<file path="config.mk">
export PLATFORM = ihp-sg13g2
export DESIGN_NAME = note_sched
export DESIGN_NICKNAME = d
export VERILOG_FILES = /design/src/rtl/note_sched_pkg.sv /design/src/rtl/note_sched_prio_enc8.sv /design/src/rtl/note_sched.sv
export SDC_FILE = /design/constraint.sdc
export NUM_CORES = 1
export LEC_CHECK = 0
export BUFFER_PORTS_ARGS = -buffer_cell sg13g2_buf_2
export CAP_MARGIN = 20
export CORE_ASPECT_RATIO = 1.1
export CORE_UTILIZATION = 59
export CTS_CLUSTER_DIAMETER = 40
export DETAILED_ROUTE_END_ITERATION = 7
export GPL_TIMING_DRIVEN = 0
export PLACE_DENSITY_LB_ADDON = 0.05
export SETUP_SLACK_MARGIN = 0.3
export SLEW_MARGIN = 0
export SYNTH_ARGS = -nofsm -noshare
export SYNTH_HDL_FRONTEND = slang
export SYNTH_SLANG_ARGS = --single-unit
</file>
<file path="constraint.sdc">
create_clock -name clk -period 1.82 [get_ports clk]
set_clock_uncertainty 0.15 [all_clocks]
set_input_delay 0.182 -clock clk [delete_from_list [all_inputs] [get_ports clk]]
set_output_delay 0.182 -clock clk [all_outputs]
set_load 0.01 [all_outputs]
</file>
<file path="src/rtl/note_sched_pkg.sv">
// Shared sizes, defaults and FSM encoding for the note scheduler.
package note_sched_pkg;
    localparam int NKEYS_DEF    = 8;
    localparam int NOTE_W       = 3;
    localparam int MIN_GATE_DEF = 1000000;
    localparam int GCNT_W       = 26;

    typedef enum logic [1:0] {
        S_IDLE = 2'd0,
        S_PLAY = 2'd1,
        S_EMIT = 2'd2
    } state_t;
endpackage

</file>
<file path="src/rtl/note_sched_prio_enc8.sv">
// Lowest-index priority encoder: 8-bit request vector to 3-bit index plus any flag.
module prio_enc8 (
    input  logic [7:0] i_vec,
    output logic [2:0] o_idx,
    output logic       o_any
);
    always_comb begin
        o_idx = '0;
        o_any = 1'b0;
        // Scan downward so the lowest set bit is the last one written.
        for (int i = 7; i >= 0; i--) begin
            if (i_vec[i]) begin
                o_idx = 3'(i);
                o_any = 1'b1;
            end
        end
    end
endmodule

</file>
<file path="src/rtl/note_sched.sv">
// Keyboard note scheduler: picks the most recent key (or lowest held key), enforces a
// minimum gate time per note and hands on/off events to a tone generator via valid/ready.
module note_sched
    import note_sched_pkg::*;
#(
    parameter int NKEYS    = NKEYS_DEF,
    parameter int MIN_GATE = MIN_GATE_DEF
) (
    input  logic              clk,
    input  logic              rst,
    input  logic [NKEYS-1:0]  key_n,
    output logic              evt_valid,
    input  logic              evt_ready,
    output logic              evt_on,
    output logic [NOTE_W-1:0] evt_note,
    output logic              gate,
    output logic [NOTE_W-1:0] note_idx
);
    localparam logic [GCNT_W-1:0] W_MG = GCNT_W'(MIN_GATE);

    state_t              r_state, w_state_nxt;
    logic [NKEYS-1:0]    r_key_prev;
    logic [NOTE_W-1:0]   r_last_key;
    logic                r_last_vld;
    logic                r_evt_on;
    logic [NOTE_W-1:0]   r_evt_note;
    logic                r_gate;
    logic [NOTE_W-1:0]   r_note_idx;
    logic [GCNT_W-1:0]   r_gate_cnt;

    logic [7:0]          w_edge8, w_held8, w_keyn8;
    logic [NOTE_W-1:0]   w_edge_idx, w_held_idx, w_des_note, w_nxt_note;
    logic                w_edge_any, w_held_any, w_des_vld;
    logic                w_load, w_nxt_on, w_hs;

    // Unused encoder inputs read as not-pressed so any NKEYS <= 8 works.
    always_comb begin
        w_edge8 = '0;
        w_held8 = '0;
        w_keyn8 = '1;
        for (int i = 0; i < NKEYS; i++) begin
            w_edge8[i] = r_key_prev[i] & ~key_n[i];
            w_held8[i] = ~r_key_prev[i];
            w_keyn8[i] = key_n[i];
        end
    end

    prio_enc8 u_enc_edge (.i_vec(w_edge8), .o_idx(w_edge_idx), .o_any(w_edge_any));
    prio_enc8 u_enc_held (.i_vec(w_held8), .o_idx(w_held_idx), .o_any(w_held_any));

    // Desired note uses registered key state only, giving the one-cycle press latency.
    assign w_des_vld  = r_last_vld | w_held_any;
    assign w_des_note = r_last_vld ? r_last_key : w_held_idx;

    always_comb begin
        w_state_nxt = r_state;
        w_load      = 1'b0;
        w_nxt_on    = r_evt_on;
        w_nxt_note  = r_evt_note;
        w_hs        = 1'b0;
        evt_valid   = 1'b0;
        case (r_state)
            S_IDLE: begin
                if (w_des_vld) begin
                    w_state_nxt = S_EMIT;
                    w_load      = 1'b1;
                    w_nxt_on    = 1'b1;
                    w_nxt_note  = w_des_note;
                end
            end
            S_PLAY: begin
                if (r_gate_cnt >= W_MG) begin
                    if (!w_des_vld) begin
                        w_state_nxt = S_EMIT;
                        w_load      = 1'b1;
                        w_nxt_on    = 1'b0;
                        w_nxt_note  = r_note_idx;
                    end else if (w_des_note != r_note_idx) begin
                        w_state_nxt = S_EMIT;
                        w_load      = 1'b1;
                        w_nxt_on    = 1'b1;
                        w_nxt_note  = w_des_note;
                    end
                end
            end
            S_EMIT: begin
                evt_valid = 1'b1;
                if (evt_ready) begin
                    w_hs        = 1'b1;
                    w_state_nxt = r_evt_on ? S_PLAY : S_IDLE;
                end
            end
            default: w_state_nxt = S_IDLE;
        endcase
    end

    always_ff @(posedge clk) begin
        if (rst) begin
            r_state    <= S_IDLE;
            r_key_prev <= '1;
            r_last_key <= '0;
            r_last_vld <= 1'b0;
            r_evt_on   <= 1'b0;
            r_evt_note <= '0;
            r_gate     <= 1'b0;
            r_note_idx <= '0;
            r_gate_cnt <= '0;
        end else begin
            r_state    <= w_state_nxt;
            r_key_prev <= key_n;
            if (w_edge_any) begin
                r_last_key <= w_edge_idx;
                r_last_vld <= 1'b1;
            end else if (r_last_vld && w_keyn8[r_last_key]) begin
                r_last_vld <= 1'b0;
            end
            if (w_load) begin
                r_evt_on   <= w_nxt_on;
                r_evt_note <= w_nxt_note;
            end
            if (w_hs) begin
                r_gate     <= r_evt_on;
                r_gate_cnt <= '0;
                if (r_evt_on) r_note_idx <= r_evt_note;
            end else if (r_state == S_PLAY && r_gate_cnt < W_MG) begin
                r_gate_cnt <= r_gate_cnt + 1'b1;
            end
        end
    end

    assign evt_on   = r_evt_on;
    assign evt_note = r_evt_note;
    assign gate     = r_gate;
    assign note_idx = r_note_idx;
endmodule

</file>
==> metrics <==
largest net degree at the start of global routing 9; H-tree Lvls 3; Syn-to-layout area delta 27.3%; CTS sink count 48; pins over their fanout limit 0; Ys Warns 1; main area contributors after synthesis dfrbpq_1 (54%), xor2_1 (4.6%), nor2_1 (4.5%), nand3_1 (2.9%), nand2_1 (2.8%); Post-Syn Instances 248; Post-DP HPWL 5.34 mm; drt total wl 7.73 mm; most frequent cells in the layout tiehi (48), dfrbpq_1 (39), buf_1 (33), nor2_1 (25), buf_2 (25); final setup fails 0; critical setup path kind reg -> reg; Slew HR 0.886; gp weighted congestion 0.436; Tot Pwr 2120 uW; routed length per instance 21.0 um; initial core utilization 0.618; CP Max Fanout 5; final period utilization 0.910; number of cells in the finished layout apart from fillers 368; IO Pins 20; clk buf depth 2; Initial DRC Count 200; data required time of the worst path 1.78 ns; DRT antenna net count 0; post-synthesis cell area 0.00439 mm2; crit path time final 1.66 ns; GRT Util Overall 0.0744; peak supply drop 0.00325 V; Seq. cell area 0.00237 mm2; Power Density 379 mW/mm2; Clock Tree Root buf_4; post-synth cell types 31; Yosys reg bits 48; Tapcells 0; first-pass GRT wire length 12.3 mm; Via density 5.67; worst-margin pin slew 0.287 ns; status completed; die height 125 um; commonest non-fill, non-tap cell in the layout tiehi; initial antenna violation count 0; number of diodes 0; chip width 117 um; fin. max-slew vios 0; placed cell areas 0.00494 mm2; final hold vios 0; Worst Setup End Kind flop; Static Leak 0.126 uW; CTS buffer count 9; CTS tree built; Max Cap Violations 0; sequential area share after synthesis 0.536; grt ovf 0; Finished Cell Area 0.00559 mm2; die area 0.0147 mm2; Fmax 604 MHz; Synth top area share 0.536; critical path startpoint category flop; RSZ-0062 raised after global routing yes; later-pin clock latency in the skew report 0.23 ns; area of the multi-input gates 0.00197 mm2; vias in the first global route 2024; share of layout cells above drive strength 1 0.168; Residual DRC 0; fin nets 374; Synth area leader dfrbpq_1; # fillers 303; core area 0.00709 mm2; row cnt 23; DR vias 2088; dpl cells 319; Synth Flop Type dfrbpq_1; Port-buffer cells 18; clk slew on worst S/H paths 0.05 ns; Initial DRT Pass Iterations 4; Mean Syn Cell Area 17.7 um2; Hold WC Path Type in -> reg; Arr. time, crit path 1.61 ns
[worst max-delay path: stages (launching register included)]
cell	delay (ns)
dfrbpq_1	0.19
or4_1	0.22
nor4_2	0.13
o21ai_1	0.08
buf_4	0.09
buf_8	0.08
buf_1	0.08
buf_8	0.07
nor2_2	0.09
buf_8	0.10
nand3_1	0.09
xor2_1	0.12
nor2_1	0.06
[what timing repair did]
item,in CTS,in global routing
gates resized for setup,19,13
setup endpoints to repair,25,25
pin swaps,17,8
setup buffers,18,7
endpoints found under the hold margin,8,0
hold buffers,8,0
[sequential cells by signal, summed over array words and instances, names as in the netlist]
name / flops
r_last_vld: 1
evt_on: 1
r_state: 2
note_idx: 3
r_gate_cnt: 26
evt_note: 3
r_last_key: 3
gate: 1
r_key_prev: 8
[per-stage QoR]
stage	setup TNS (ns)	hold slack (ns)	util	setup WS (ns)
2_1_floorplan	0	0.102	-	0.290
3_3_place_gp	0	0.112	0.690	0.111
3_5_place_dp	-0.294	0.115	0.696	-0.0888
4_1_cts	0	0.0224	0.773	0.149
5_1_grt	0	0.0170	0.787	0.0575
6_report	0	0.0444	0.787	0.163
[cell usage after synthesis (all sizes together) (3+ instances only)]
cell,count
xor2,14
a21o,3
nor3,8
nand2b,12
a221oi,4
nand3,14
or2,10
buf,8
nor2b,6
xnor2,6
o21ai,8
nor2,28
nand2,17
and3,4
nand4,7
inv,8
and2,13
dfrbpq,48
a21oi,9
mux2,5
nor4,4
[cells by family after synthesis]
logic type,Yosys count,share of synthesized area
other,1,0.00165
and+or+nand+nor,130,0.271
xor gates and xnor gates,20,0.0662
buffers and inverters,16,0.0248
AOI/OAI and AO/OA,26,0.0620
muxes,7,0.0380
DFF,48,0.536
[cell type report]
cell class                 instances  area share
buffer                             8      0.0120
clock buffer                      16      0.0325
inverter                           8     0.00779
multi-input combinational        183       0.352
sequential                        48       0.424
tie                               48      0.0624
timing repair buffer              57       0.109
[layer usage]
metal   vias to the layer above  track usage  wire length (um)
Metal4                        0            0               554
Metal2                      914        0.225              4500
Metal1                     1075            -                 -
Metal3                       99       0.0913              2670
Metal5                        -            0                 0
[worst paths after layout]
| kind | slack (ns) | endpoint | startpoint | cells past startpoint |
|---|---|---|---|---|
| max | 0.16 | r_gate_cnt[3] | r_gate_cnt[23] | 12 |
| min | 0.04 | r_state[1] | evt_ready | 3 |
| max reg2reg | 0.16 | r_gate_cnt[3] | r_gate_cnt[23] | 12 |
| min reg2reg | 0.13 | r_gate_cnt[24] | r_gate_cnt[24] | 1 |
[report_power, final]
part	internal [uW]	switching, uW
clock	225	237
combinational	94.2	99.1
sequential	1440	17.3
No activity file was read; power rests on OpenSTA's default activity.
